--- src/rtl/mips_ctrl_pkg.sv ---
// Shared encodings for the multi-cycle MIPS-subset controller: states, ALU ops,
// opcode/funct constants, datapath mux selects and the per-state control bundle.
package mips_ctrl_pkg;

    typedef enum logic [3:0] {
        S_FETCH    = 4'd0,
        S_DECODE   = 4'd1,
        S_EXEC_R   = 4'd2,
        S_WB_R     = 4'd3,
        S_EXEC_I   = 4'd4,
        S_WB_I     = 4'd5,
        S_MEM_ADDR = 4'd6,
        S_MEM_RD   = 4'd7,
        S_WB_MEM   = 4'd8,
        S_MEM_WR   = 4'd9,
        S_BRANCH   = 4'd10,
        S_JUMP     = 4'd11,
        S_JAL      = 4'd12,
        S_JR       = 4'd13,
        S_JALR     = 4'd14
    } state_t;

    typedef enum logic [3:0] {
        ALU_NOP = 4'd0, ALU_ADD = 4'd1, ALU_SUB = 4'd2, ALU_AND = 4'd3,
        ALU_OR  = 4'd4, ALU_XOR = 4'd5, ALU_NOR = 4'd6, ALU_SLT = 4'd7,
        ALU_SLL = 4'd8, ALU_SRL = 4'd9
    } alu_op_t;

    typedef enum logic [1:0] {PCS_ALU, PCS_ALUOUT, PCS_JUMP, PCS_RS} pc_source_t;
    typedef enum logic [1:0] {SRCB_B, SRCB_4, SRCB_IMM, SRCB_IMM_SH} alu_src_b_t;
    typedef enum logic [1:0] {RD_RT, RD_RD, RD_R31} reg_dst_t;
    typedef enum logic [1:0] {M2R_ALU, M2R_MDR, M2R_PC} mem_to_reg_t;

    typedef enum logic [3:0] {
        CL_ILLEGAL, CL_R, CL_I, CL_MEM, CL_BR, CL_J, CL_JAL, CL_JR, CL_JALR
    } iclass_t;

    localparam logic [5:0] OP_RTYPE = 6'h00;
    localparam logic [5:0] OP_J     = 6'h02;
    localparam logic [5:0] OP_JAL   = 6'h03;
    localparam logic [5:0] OP_BEQ   = 6'h04;
    localparam logic [5:0] OP_BNE   = 6'h05;
    localparam logic [5:0] OP_ADDI  = 6'h08;
    localparam logic [5:0] OP_SLTI  = 6'h0A;
    localparam logic [5:0] OP_ANDI  = 6'h0C;
    localparam logic [5:0] OP_LH    = 6'h21;
    localparam logic [5:0] OP_LW    = 6'h23;
    localparam logic [5:0] OP_SH    = 6'h29;
    localparam logic [5:0] OP_SW    = 6'h2B;

    localparam logic [5:0] FN_SLL  = 6'h00;
    localparam logic [5:0] FN_SRL  = 6'h02;
    localparam logic [5:0] FN_JR   = 6'h08;
    localparam logic [5:0] FN_JALR = 6'h09;
    localparam logic [5:0] FN_ADD  = 6'h20;
    localparam logic [5:0] FN_SUB  = 6'h22;
    localparam logic [5:0] FN_AND  = 6'h24;
    localparam logic [5:0] FN_OR   = 6'h25;
    localparam logic [5:0] FN_XOR  = 6'h26;
    localparam logic [5:0] FN_NOR  = 6'h27;
    localparam logic [5:0] FN_SLT  = 6'h2A;

    typedef struct packed {
        logic        mem_req;
        logic        mem_we;
        logic        mem_half;
        logic        iord;
        logic        ir_write;
        logic        mdr_write;
        logic        pc_write;
        pc_source_t  pc_source;
        logic        alu_src_a;
        alu_src_b_t  alu_src_b;
        alu_op_t     alu_op;
        logic        reg_write;
        reg_dst_t    reg_dst;
        mem_to_reg_t mem_to_reg;
        logic        illegal;
    } ctrl_t;

endpackage

--- src/rtl/multicycle_controller_if.sv ---
// Unified instruction/data memory request channel with ready handshake.
interface multicycle_controller_if;
    logic mem_req;
    logic mem_we;
    logic mem_half;
    logic iord;
    logic mem_ready;

    modport master (output mem_req, mem_we, mem_half, iord, input mem_ready);
    modport slave  (input mem_req, mem_we, mem_half, iord, output mem_ready);
endinterface

--- src/rtl/mc_decode.sv ---
// Combinational instruction classifier: opcode/funct to class, ALU op and access size.
module mc_decode
    import mips_ctrl_pkg::*;
(
    input  logic [5:0] opcode,
    input  logic [5:0] funct,
    output iclass_t    cls,
    output alu_op_t    alu_op_r,
    output alu_op_t    alu_op_i,
    output logic       is_load,
    output logic       is_half,
    output logic       illegal
);
    always_comb begin
        cls      = CL_ILLEGAL;
        alu_op_r = ALU_NOP;
        alu_op_i = ALU_NOP;
        is_load  = 1'b0;
        is_half  = 1'b0;
        case (opcode)
            OP_RTYPE: begin
                cls = CL_R;
                case (funct)
                    FN_ADD:  alu_op_r = ALU_ADD;
                    FN_SUB:  alu_op_r = ALU_SUB;
                    FN_AND:  alu_op_r = ALU_AND;
                    FN_OR:   alu_op_r = ALU_OR;
                    FN_XOR:  alu_op_r = ALU_XOR;
                    FN_NOR:  alu_op_r = ALU_NOR;
                    FN_SLT:  alu_op_r = ALU_SLT;
                    FN_SLL:  alu_op_r = ALU_SLL;
                    FN_SRL:  alu_op_r = ALU_SRL;
                    FN_JR:   cls = CL_JR;
                    FN_JALR: cls = CL_JALR;
                    default: cls = CL_ILLEGAL;
                endcase
            end
            OP_ADDI: begin cls = CL_I; alu_op_i = ALU_ADD; end
            OP_ANDI: begin cls = CL_I; alu_op_i = ALU_AND; end
            OP_SLTI: begin cls = CL_I; alu_op_i = ALU_SLT; end
            OP_LW:   begin cls = CL_MEM; is_load = 1'b1; end
            OP_LH:   begin cls = CL_MEM; is_load = 1'b1; is_half = 1'b1; end
            OP_SW:   cls = CL_MEM;
            OP_SH:   begin cls = CL_MEM; is_half = 1'b1; end
            OP_BEQ,
            OP_BNE:  cls = CL_BR;
            OP_J:    cls = CL_J;
            OP_JAL:  cls = CL_JAL;
            default: cls = CL_ILLEGAL;
        endcase
    end

    assign illegal = (cls == CL_ILLEGAL);
endmodule

--- src/rtl/multicycle_controller.sv ---
// Multi-cycle sequencer: per-state mux selects, register enables and memory
// requests for a shared-ALU, single-memory MIPS-subset datapath.
module multicycle_controller
    import mips_ctrl_pkg::*;
#(
    parameter state_t RESET_STATE = S_FETCH
) (
    input  logic                           clk,
    input  logic                           rst_n,
    input  logic [5:0]                     opcode,
    input  logic [5:0]                     funct,
    input  logic                           zero,
    multicycle_controller_if.master        mem,
    output logic                           ir_write,
    output logic                           mdr_write,
    output logic                           pc_write,
    output logic [1:0]                     pc_source,
    output logic                           alu_src_a,
    output logic [1:0]                     alu_src_b,
    output logic [3:0]                     alu_op,
    output logic                           reg_write,
    output logic [1:0]                     reg_dst,
    output logic [1:0]                     mem_to_reg,
    output logic                           illegal,
    output logic [3:0]                     state
);
    state_t  state_q, state_d;
    ctrl_t   ctrl, ctrl_o;
    iclass_t cls;
    alu_op_t alu_op_r, alu_op_i;
    logic    is_load, is_half, dec_illegal;

    mc_decode u_decode (
        .opcode   (opcode),
        .funct    (funct),
        .cls      (cls),
        .alu_op_r (alu_op_r),
        .alu_op_i (alu_op_i),
        .is_load  (is_load),
        .is_half  (is_half),
        .illegal  (dec_illegal)
    );

    always_ff @(posedge clk or negedge rst_n) begin
        if (!rst_n) state_q <= RESET_STATE;
        else        state_q <= state_d;
    end

    always_comb begin
        ctrl    = '0;
        state_d = state_q;
        case (state_q)
            S_FETCH: begin
                ctrl.mem_req   = 1'b1;
                ctrl.alu_src_b = SRCB_4;
                ctrl.alu_op    = ALU_ADD;
                if (mem.mem_ready) begin
                    ctrl.ir_write  = 1'b1;
                    ctrl.pc_write  = 1'b1;
                    ctrl.pc_source = PCS_ALU;
                    state_d        = S_DECODE;
                end
            end
            S_DECODE: begin
                // Speculative branch target into ALUOut while the class resolves.
                ctrl.alu_src_b = SRCB_IMM_SH;
                ctrl.alu_op    = ALU_ADD;
                if (dec_illegal) begin
                    ctrl.illegal = 1'b1;
                    state_d      = S_FETCH;
                end else begin
                    case (cls)
                        CL_R:    state_d = S_EXEC_R;
                        CL_I:    state_d = S_EXEC_I;
                        CL_MEM:  state_d = S_MEM_ADDR;
                        CL_BR:   state_d = S_BRANCH;
                        CL_J:    state_d = S_JUMP;
                        CL_JAL:  state_d = S_JAL;
                        CL_JR:   state_d = S_JR;
                        CL_JALR: state_d = S_JALR;
                        default: state_d = S_FETCH;
                    endcase
                end
            end
            S_EXEC_R: begin
                ctrl.alu_src_a = 1'b1;
                ctrl.alu_src_b = SRCB_B;
                ctrl.alu_op    = alu_op_r;
                state_d        = S_WB_R;
            end
            S_WB_R: begin
                ctrl.reg_write = 1'b1;
                ctrl.reg_dst   = RD_RD;
                state_d        = S_FETCH;
            end
            S_EXEC_I: begin
                ctrl.alu_src_a = 1'b1;
                ctrl.alu_src_b = SRCB_IMM;
                ctrl.alu_op    = alu_op_i;
                state_d        = S_WB_I;
            end
            S_WB_I: begin
                ctrl.reg_write = 1'b1;
                state_d        = S_FETCH;
            end
            S_MEM_ADDR: begin
                ctrl.alu_src_a = 1'b1;
                ctrl.alu_src_b = SRCB_IMM;
                ctrl.alu_op    = ALU_ADD;
                state_d        = is_load ? S_MEM_RD : S_MEM_WR;
            end
            S_MEM_RD: begin
                ctrl.mem_req  = 1'b1;
                ctrl.iord     = 1'b1;
                ctrl.mem_half = is_half;
                if (mem.mem_ready) begin
                    ctrl.mdr_write = 1'b1;
                    state_d        = S_WB_MEM;
                end
            end
            S_WB_MEM: begin
                ctrl.reg_write  = 1'b1;
                ctrl.mem_to_reg = M2R_MDR;
                state_d         = S_FETCH;
            end
            S_MEM_WR: begin
                ctrl.mem_req  = 1'b1;
                ctrl.mem_we   = 1'b1;
                ctrl.iord     = 1'b1;
                ctrl.mem_half = is_half;
                if (mem.mem_ready) state_d = S_FETCH;
            end
            S_BRANCH: begin
                ctrl.alu_src_a = 1'b1;
                ctrl.alu_src_b = SRCB_B;
                ctrl.alu_op    = ALU_SUB;
                ctrl.pc_source = PCS_ALUOUT;
                ctrl.pc_write  = (opcode == OP_BNE) ? ~zero : zero;
                state_d        = S_FETCH;
            end
            S_JUMP, S_JAL: begin
                ctrl.pc_write  = 1'b1;
                ctrl.pc_source = PCS_JUMP;
                if (state_q == S_JAL) begin
                    ctrl.reg_write  = 1'b1;
                    ctrl.reg_dst    = RD_R31;
                    ctrl.mem_to_reg = M2R_PC;
                end
                state_d = S_FETCH;
            end
            S_JR, S_JALR: begin
                ctrl.pc_write  = 1'b1;
                ctrl.pc_source = PCS_RS;
                if (state_q == S_JALR) begin
                    ctrl.reg_write  = 1'b1;
                    ctrl.reg_dst    = RD_RD;
                    ctrl.mem_to_reg = M2R_PC;
                end
                state_d = S_FETCH;
            end
            default: state_d = S_FETCH;
        endcase
    end

    // Outputs are forced low combinationally so a request dies the instant reset asserts.
    assign ctrl_o = rst_n ? ctrl : '0;

    assign mem.mem_req  = ctrl_o.mem_req;
    assign mem.mem_we   = ctrl_o.mem_we;
    assign mem.mem_half = ctrl_o.mem_half;
    assign mem.iord     = ctrl_o.iord;
    assign ir_write     = ctrl_o.ir_write;
    assign mdr_write    = ctrl_o.mdr_write;
    assign pc_write     = ctrl_o.pc_write;
    assign pc_source    = ctrl_o.pc_source;
    assign alu_src_a    = ctrl_o.alu_src_a;
    assign alu_src_b    = ctrl_o.alu_src_b;
    assign alu_op       = ctrl_o.alu_op;
    assign reg_write    = ctrl_o.reg_write;
    assign reg_dst      = ctrl_o.reg_dst;
    assign mem_to_reg   = ctrl_o.mem_to_reg;
    assign illegal      = ctrl_o.illegal;
    assign state        = rst_n ? state_q : 4'd0;
endmodule

--- src/flat_wrapper.sv ---
// flat-port wrapper written by rule: the top's interface ports become plain ports
module multicycle_controller_flat import mips_ctrl_pkg::*;
#(
    parameter state_t RESET_STATE = S_FETCH
)
  (clk, rst_n, opcode, funct, zero, ir_write, mdr_write, pc_write, pc_source, alu_src_a, alu_src_b, alu_op, reg_write, reg_dst, mem_to_reg, illegal, state, mem_mem_req, mem_mem_we, mem_mem_half, mem_iord, mem_mem_ready);
  multicycle_controller_if mem_i ();
  input  logic clk;
  input  logic rst_n;
  input  logic [5:0] opcode;
  input  logic [5:0] funct;
  input  logic zero;
  output logic ir_write;
  output logic mdr_write;
  output logic pc_write;
  output logic [1:0] pc_source;
  output logic alu_src_a;
  output logic [1:0] alu_src_b;
  output logic [3:0] alu_op;
  output logic reg_write;
  output logic [1:0] reg_dst;
  output logic [1:0] mem_to_reg;
  output logic illegal;
  output logic [3:0] state;
  output wire logic [$bits(mem_i.mem_req)-1:0] mem_mem_req;
  output wire logic [$bits(mem_i.mem_we)-1:0] mem_mem_we;
  output wire logic [$bits(mem_i.mem_half)-1:0] mem_mem_half;
  output wire logic [$bits(mem_i.iord)-1:0] mem_iord;
  input wire logic [$bits(mem_i.mem_ready)-1:0] mem_mem_ready;
  assign mem_mem_req = mem_i.mem_req;
  assign mem_mem_we = mem_i.mem_we;
  assign mem_mem_half = mem_i.mem_half;
  assign mem_iord = mem_i.iord;
  assign mem_i.mem_ready = mem_mem_ready;
  multicycle_controller #(.RESET_STATE(RESET_STATE)) u_core (.clk(clk), .rst_n(rst_n), .opcode(opcode), .funct(funct), .zero(zero), .mem(mem_i), .ir_write(ir_write), .mdr_write(mdr_write), .pc_write(pc_write), .pc_source(pc_source), .alu_src_a(alu_src_a), .alu_src_b(alu_src_b), .alu_op(alu_op), .reg_write(reg_write), .reg_dst(reg_dst), .mem_to_reg(mem_to_reg), .illegal(illegal), .state(state));
endmodule
--- config.mk ---
export PLATFORM = asap7
export DESIGN_NAME = multicycle_controller_flat
export DESIGN_NICKNAME = d
export VERILOG_FILES = /design/src/rtl/mips_ctrl_pkg.sv /design/src/rtl/multicycle_controller_if.sv /design/src/rtl/mc_decode.sv /design/src/rtl/multicycle_controller.sv /design/src/flat_wrapper.sv
export SDC_FILE = /design/constraint.sdc
export NUM_CORES = 1
export LEC_CHECK = 0
export ABC_AREA = 1
export BUFFER_PORTS_ARGS = -buffer_cell BUFx2_ASAP7_75t_R
export CAP_MARGIN = 25
export CORE_UTILIZATION = 60
export CORNER = TC
export CTS_CLUSTER_DIAMETER = 25
export DETAILED_ROUTE_END_ITERATION = 16
export GPL_TIMING_DRIVEN = 0
export PLACE_DENSITY = 0.89
export SLEW_MARGIN = 20
export SYNTH_ARGS = -nofsm -noshare
export SYNTH_HDL_FRONTEND = slang
export SYNTH_HIERARCHICAL = 1
export SYNTH_MINIMUM_KEEP_SIZE = 0
export SYNTH_SLANG_ARGS = --single-unit
--- constraint.sdc ---
# times in ps, capacitances in fF
create_clock -name clk -period 700 [get_ports clk]
set_clock_uncertainty 5 [all_clocks]
set_input_delay 140 -clock clk [delete_from_list [all_inputs] [get_ports clk]]
set_output_delay 140 -clock clk [all_outputs]
set_load 2 [all_outputs]
==> summary.md, run 1 <==
| Metric | Value |
|---|---|
| Run status | `completed` |
| Skew-Pair Late Insertion Delay | `34 ps` |
| Critical path launch point type | `input pin` |
| Post-CTS Setup Bufs | `0` |
| Reg-to-Reg End | `u_core/state_q[3]$_DFFE_PN0P_` |
| CTS tree | `built` |
| Dpl hpwl | `345 microns` |
| Clock Sink Count | `4` |
| Max reg flops | `4` |
| FF-to-FF Start | `u_core/state_q[3]$_DFFE_PN0P_` |
| Fin nets | `271` |
| Number of buffers and inverters on the critical path | `4` |
| Max cap viols | `0` |
| Cells after Synth | `206` |
| Port bufs | `41` |
| Core Rows | `22` |
| Antenna viol nets, final | `0` |
| Die W | `8.031 microns` |
| TritonRoute pass-1 iters | `2` |
| Ports | `42` |
| CP Class | `in -> out` |
| Detailed-route wire length | `380 microns` |
| Arr. time, crit path | `366 ps` |
| CP Cell Sequence | `BUFx2, NOR2x2, NAND3x2, INVx2, OAI21x1, INVx1, AND2x2, AO21x1, AND2x4, BUFx2` |
| First DRT Iteration DRCs | `8` |
| First-pass GRT wire length | `670 microns` |
| Routed len/inst | `1.279 microns` |
| Setup ws final | `189.4 ps` |
| Rel. slew slack | `80.28%` |
| Root Driver | `BUFx2` |
| Sequential share of the synthesized area | `6.947%` |
| Post-route core utilization | `74.28%` |
| HP Class | `reg -> reg` |
| CTS Hold Buffers Added | `0` |
| CP delay by family, top | `simple AND/OR/NAND/NOR gates` |
| Leakage | `24.73 nW` |
| Vias post-DR | `1,735` |
| Fin crit share | `72.95%` |
| Syn Area/Cell | `0.1060 sq um` |
| YS warnings | `34` |
| Setup TNS | `0 ps` |
| Share of post-route cells with drive strength above 1 | `38.74%` |
| Minimum clock period | `510.6 ps` |
| Initial cell density of the core | `61.30%` |
| Filler cells | `216` |
| M4 Wirelength | `18 microns` |
| CTS Buffer Depth | `2` |
| Flop2flop setup slack | `472 ps` |
| Biggest register | `u_core/state_q` |
| Worst Hold End | `u_core/state_q[0]$_DFFE_PN0P_` |
| Mapped Area | `21.83 sq um` |
| Area Overhead vs Synth | `21.18%` |
| CP max stage cell | `NAND3x2` |
| Cells on worst reg2reg path | `6` |
| Pwr Density | `2246 nW/um^2` |
| DIE AREA | `64.50 sq um` |
| Fin. max-slew vios | `0` |
| Worst-path clk slew | `9 ps` |
| Worst setup EP type | `output pin` |
| Avg Vias per Cell | `5.842` |
| Number of remaining DRC errors | `0` |
| Core area | `35.60 sq um` |
| RSZ-0062 raised after global routing | `no` |
| Synth Register Bits | `4` |
| Overall fraction of global-route tracks in use | `7.598%` |
| Post-CTS Resized | `0` |
| Hold_ws | `93.94 ps` |
| Vias in the first global route | `1,671` |
| Max stage delay on crit path | `42 ps` |
| Worst-margin pin slew | `63.11 ps` |
| M3 Wirelength | `210 microns` |
| Final-report hold violation count | `0` |
| Fmax | `1958 MHz` |
| Most frequent cells in the layout | `48 x BUFx2, 38 x NOR2x1, 22 x NAND2x1` |
| Gr ovfl total | `0` |
| H-tree Lvls | `1` |
| N_diodes | `0` |
| Worst Path Required | `555 ps` |
| Largest net degree at the start of global routing | `12` |
| Die height | `8.031 microns` |
| CP most frequent cell | `BUFx2` |
| Max VDD drop | `0.0006137 V` |
| RD Place Congestion | `0.4961` |
| Num CTS Buffers | `3` |
| Hold Crit Start | `u_core/state_q[3]$_DFFE_PN0P_` |
| Crit path max fanout | `8` |
| M2 WL | `135 microns` |
| Commonest non-fill, non-tap cell in the layout | `BUFx2` |
| Final setup vio count | `0` |
| Synth unique cells | `34` |
| Post-Place Worst Slack | `189.7 ps` |
| WHS Path Cells | `3` |
| Top flop regs | `u_core/state_q x4` |
==> layout make-up <==
class                           instances  area [sq um]  area share (%)
Tap cell                               44         1.283           4.851
Clock buffer                            3        0.2187          0.8269
Multi-Input combinational cell        164         17.69           66.87
Inverter                               26         1.283           4.851
Tie cell                                5        0.2187          0.8269
Timing Repair Buffer                   41         2.989           11.30
Sequential cell                         4         1.516           5.733
Buffer                                 10         1.254           4.741
==> cell usage after synthesis, drive strengths merged <==
cell       count  share of area [%]
OR5            2                1.1
TIELO          1               0.20
AND2          11                4.9
TIEHI          1               0.20
NAND3         13                 10
AOI21         12                6.4
AO21           9                3.6
OR3            1               0.40
NOR3           5                3.7
AND3           9                3.6
OR4            1               0.47
OAI21         10                5.3
NAND2         27                 12
DFFASRHQN      4                6.9
NOR2          45                 20
AND4           3                1.4
AND5           1               0.53
OA211          1               0.53
AOI211         1               0.80
INV           26                5.9
BUF           10                5.7
OR2            4                1.6
OA21           8                3.7
AOI22          1               0.67
==> metrics by stage <==
step | power [mW] | instance area [sq um] | std cells
4_1_cts | 0.05978 | 26.45 | 297
3_5_place_dp | 0.05287 | 26.23 | 294
5_1_grt | 0.06230 | 26.45 | 297
6_report | 0.05940 | 26.45 | 297
2_1_floorplan | 0.04299 | 21.96 | 209
3_3_place_gp | 0.05236 | 26.23 | 294
==> cells by family (layout without fill, tap and decap cells) <==
| family | count (synthesis) | after routing | synth area share, % |
|---|---|---|---|
| AOI/OAI and AO/OA | 42 | 42 | 21.11 |
| buffers and inverters | 36 | 80 | 11.62 |
| and+or+nand+nor | 122 | 122 | 59.92 |
| other | 2 | 5 | 0.4008 |
| DFF | 4 | 4 | 6.947 |
==> routing by layer <==
| layer | up-vias | part of all wire, % | global-route usage [%] |
|---|---|---|---|
| M1 | 758 | - | - |
| M2 | 886 | 36 | 15.46 |
| M3 | 67 | 55 | 17.64 |
| M4 | 24 | 4.7 | 1.070 |
| M5 | 0 | 3.9 | 2.115 |
| M6 | 0 | 0 | 0 |
| M7 | - | 0 | 0 |
==> power by group <==
group	internal (mW)	total, mW	switching [mW]
Combinational	0.0172	0.0455	0.0282
Clock	0.00430	0.00678	0.00248
Sequential	0.00642	0.00711	0.000695
Total	0.0280	0.0594	0.0314
==> worst min-delay path: cells and delay by family, from the launching register on <==
| family | cells | cell delay (ps) |
|---|---|---|
| flops | 1 | 62 |
| buf+inv | 1 | 26 |
| compound gates | 2 | 22 |
==> worst max-delay path by stage <==
stage | slack (ps) | end | start | depth (start not counted)
4_1_cts | 189 | alu_op[2] | opcode[2] | 10
6_report | 189 | alu_op[2] | opcode[2] | 10
5_1_grt | 180 | alu_op[2] | opcode[2] | 10
3_3_place_gp | 191 | alu_op[2] | opcode[2] | 10
2_1_floorplan | 244 | alu_op[2] | opcode[1] | 9
3_5_place_dp | 190 | alu_op[2] | opcode[2] | 10
Note: power is estimated with default switching activity, not from simulation.
==> inputs of run 2 (changes only) <==
--- a/config.mk
+++ b/config.mk
@@ -5,15 +5,15 @@
 export SDC_FILE = /design/constraint.sdc
 export NUM_CORES = 1
 export LEC_CHECK = 0
-export ABC_AREA = 1
+export ABC_AREA = 0
 export BUFFER_PORTS_ARGS = -buffer_cell BUFx2_ASAP7_75t_R
 export CAP_MARGIN = 25
-export CORE_UTILIZATION = 60
+export CORE_UTILIZATION = 48
 export CORNER = TC
 export CTS_CLUSTER_DIAMETER = 25
 export DETAILED_ROUTE_END_ITERATION = 16
 export GPL_TIMING_DRIVEN = 0
-export PLACE_DENSITY = 0.89
+export PLACE_DENSITY = 0.79
 export SLEW_MARGIN = 20
 export SYNTH_ARGS = -nofsm -noshare
 export SYNTH_HDL_FRONTEND = slang
==> constraint.sdc (replaced) <==
# times in ps, capacitances in fF
create_clock -name clk -period 450 [get_ports clk]
set_clock_uncertainty 5 [all_clocks]
set_input_delay 90 -clock clk [delete_from_list [all_inputs] [get_ports clk]]
set_output_delay 90 -clock clk [all_outputs]
set_load 2 [all_outputs]
==> run 2 against run 1 <==
Die area is essentially flat. Critical endpoint is now illegal. Register-to-register slack lost 270 ps. Clock power grew 58%. Critical path type unchanged. Largest power group unchanged. Sequential cell count is the same.
==> summary.md, run 2 <==
| Metric | Value |
|---|---|
| Worst-margin pin slew | `71.10 ps` |
| Post-CTS Setup Bufs | `0` |
| CTS tree | `built` |
| Syn Area/Cell | `0.09712 sq um` |
| Simple-gate share of the synthesized area | `49.04%` |
| Setup TNS | `0 ps` |
| Final setup vio count | `0` |
| Fin nets | `243` |
| Die W | `8.034 microns` |
| Antenna viol nets, final | `0` |
| M3 Wirelength | `190 microns` |
| Cells after Synth | `180` |
| M4 Wirelength | `28 microns` |
| HP Class | `in -> async` |
| Initial cell density of the core | `49.10%` |
| Crit path max fanout | `7` |
| Port bufs | `39` |
| Compound-Gate Fraction of Synth Area | `26.86%` |
| Largest net degree at the start of global routing | `11` |
| Biggest register | `u_core/state_q` |
| Largest family of logic cells by synthesized area | `simple AND/OR/NAND/NOR gates` |
| Mapped Area | `17.48 sq um` |
| Max VDD drop | `0.002693 V` |
| Skew-Pair Late Insertion Delay | `34 ps` |
| Area share of the largest cell type after synthesis | `10.51%` |
| YS warnings | `34` |
| Sequential share of the synthesized area | `8.674%` |
| FF-to-FF Start | `u_core/state_q[2]$_DFFE_PN0P_` |
| Die height | `8.034 microns` |
| Area Overhead vs Synth | `25.61%` |
| Arr. time, crit path | `312 ps` |
| Minimum clock period | `406.6 ps` |
| Critical path launch point type | `input pin` |
| Fin crit share | `90.35%` |
| Core Rows | `22` |
| Num CTS Buffers | `3` |
| Leakage | `20.17 nW` |
| First DRT Iteration DRCs | `41` |
| M2 WL | `146 microns` |
| RSZ-0062 raised after global routing | `no` |
| Post-CTS Resized | `0` |
| Ys async rst share | `100.0%` |
| Vias in the first global route | `1,587` |
| Post-route core utilization | `61.67%` |
| Max reg flops | `4` |
| First-pass GRT wire length | `654 microns` |
| Most frequent cell after synthesis | `INVx1` |
| Area leader, netlist | `AND2x2` |
| Ranking of synthesized cells by area | `AND2x2 11%, AND3x1 9.0%, DFFASRHQNx1 8.7%, AO21x1 6.5%, NAND2x1 6.0%` |
| RD Place Congestion | `0.4802` |
| CP Class | `in -> out` |
| DIE AREA | `64.55 sq um` |
| N_diodes | `0` |
| Max cap viols | `0` |
| TritonRoute pass-1 iters | `3` |
| Fmax | `2460 MHz` |
| Synth Register Bits | `4` |
| Overall fraction of global-route tracks in use | `7.357%` |
| Gr ovfl total | `0` |
| Ports | `42` |
| Clock Sink Count | `4` |
| Core area | `35.60 sq um` |
| Worst Path Required | `355 ps` |
| Pwr Density | `7930 nW/um^2` |
| Area share of xor/xnor cells in the synthesized design | `2.836%` |
| Detailed-route wire length | `381 microns` |
| Number of remaining DRC errors | `0` |
| Crit path from | `opcode[2]` |
| H-tree Lvls | `1` |
| Adder-Cell Fraction of Synth Area | `0%` |
| Most frequent cells in the layout | `49 x BUFx2, 22 x INVx1, 21 x AND2x2` |
| Top flop regs | `u_core/state_q x4` |
| Commonest non-fill, non-tap cell in the layout | `BUFx2` |
| Routed len/inst | `1.416 microns` |
| Vias post-DR | `1,723` |
| Dpl hpwl | `313.4 microns` |
| Final-report hold violation count | `0` |
| Fin. max-slew vios | `0` |
| Synth Flop Type | `DFFASRHQNx1` |
| Worst-path clk slew | `10 ps` |
| CTS Buffer Depth | `2` |
| Post-Place Worst Slack | `38.23 ps` |
| Run status | `completed` |
| Share of post-route cells with drive strength above 1 | `44.00%` |
| CTS Hold Buffers Added | `0` |
| Avg Vias per Cell | `6.405` |
| Worst setup EP type | `output pin` |
| Synth unique cells | `34` |
| Setup ws final | `43.42 ps` |
| Rel. slew slack | `77.78%` |
| Top cells by count, synth | `22 x INVx1, 21 x AND2x2, 18 x AND3x1` |
| Root Driver | `BUFx2` |
==> run 2: cell types whose count changed after synthesis, sizes merged, moves of 4 or more <==
cell   previous run  this run
NAND2            27        12
AND2             11        23
AO21              9        14
OR3               1         8
AND3              9        18
NOR2             45         9
AOI21            12         2
AO32              0         6
NOR3              5         1
NAND3            13         0
OR4               1         8
AND4              3        10
==> run 2: cells by family (layout without fill, tap and decap cells) <==
family,count (synthesis),count (layout)
flops,4,4
xor+xnor,3,3
buf+inv,35,77
other cells,2,5
compound gates,44,44
simple gates,92,92
==> run 2: report_power, final <==
part / internal [mW] / switching [mW] / total (mW)
registers: 0.0155 / 0.00512 / 0.0206
logic: 0.0701 / 0.0728 / 0.143
clock network: 0.00669 / 0.00399 / 0.0107
==> run 2: stage by stage <==
stage	hold slack (ps)	power (mW)	instance area, sq um	instances
CTS	43.13	0.1742	21.96	269
global route	41.82	0.1820	21.96	269
detailed placement	80.27	0.1633	21.74	266
floorplan	63.84	0.1361	17.61	183
global placement	80.17	0.1629	21.74	266
finish	43.18	0.1741	21.96	269
==> run 2: path summary, 6_finish.rpt <==
check	to	slack (ps)	cells after the start
hold reg to reg	u_core/state_q[0]$_DFFE_PN0P_	107	3
hold / removal	u_core/state_q[0]$_DFFE_PN0P_	43	1
max in group asynchronous	u_core/state_q[2]$_DFFE_PN0P_	382	1
setup / recovery	illegal	43	9
min in group clk	u_core/state_q[0]$_DFFE_PN0P_	92	3
setup reg to reg	u_core/state_q[2]$_DFFE_PN0P_	198	6
==> run 2: final cells by class <==
cell class              instances  area, sq um
flip-flops and latches          4        1.516
well taps                      44        1.283
fillers                       219        13.65
plain buffers                  12        1.094
multi-input cells             139        13.76
tie cells                       5       0.2187
clock buffers                   3       0.2187
inverters                      23        1.021
repair buffers                 39        2.843
==> run 2: layer usage <==
layer  share of wire [%]  GRT usage [%]  vias up
M5                   3.9          2.445        0
M1                     -              -      716
M3                    50          15.20       99
M4                   7.3          1.196       20
M2                    38          16.78      888
M7                     0              0        -
M6                     0              0        0
==> run 2: worst max-delay path, stage by stage <==
cell and delay, ps:
BUFx2 16, BUFx3 24, NOR2x1 19, NAND2x1 19
OR3x1 26, AND3x1 27, AND4x2 37, AND4x1 30
BUFx2 22
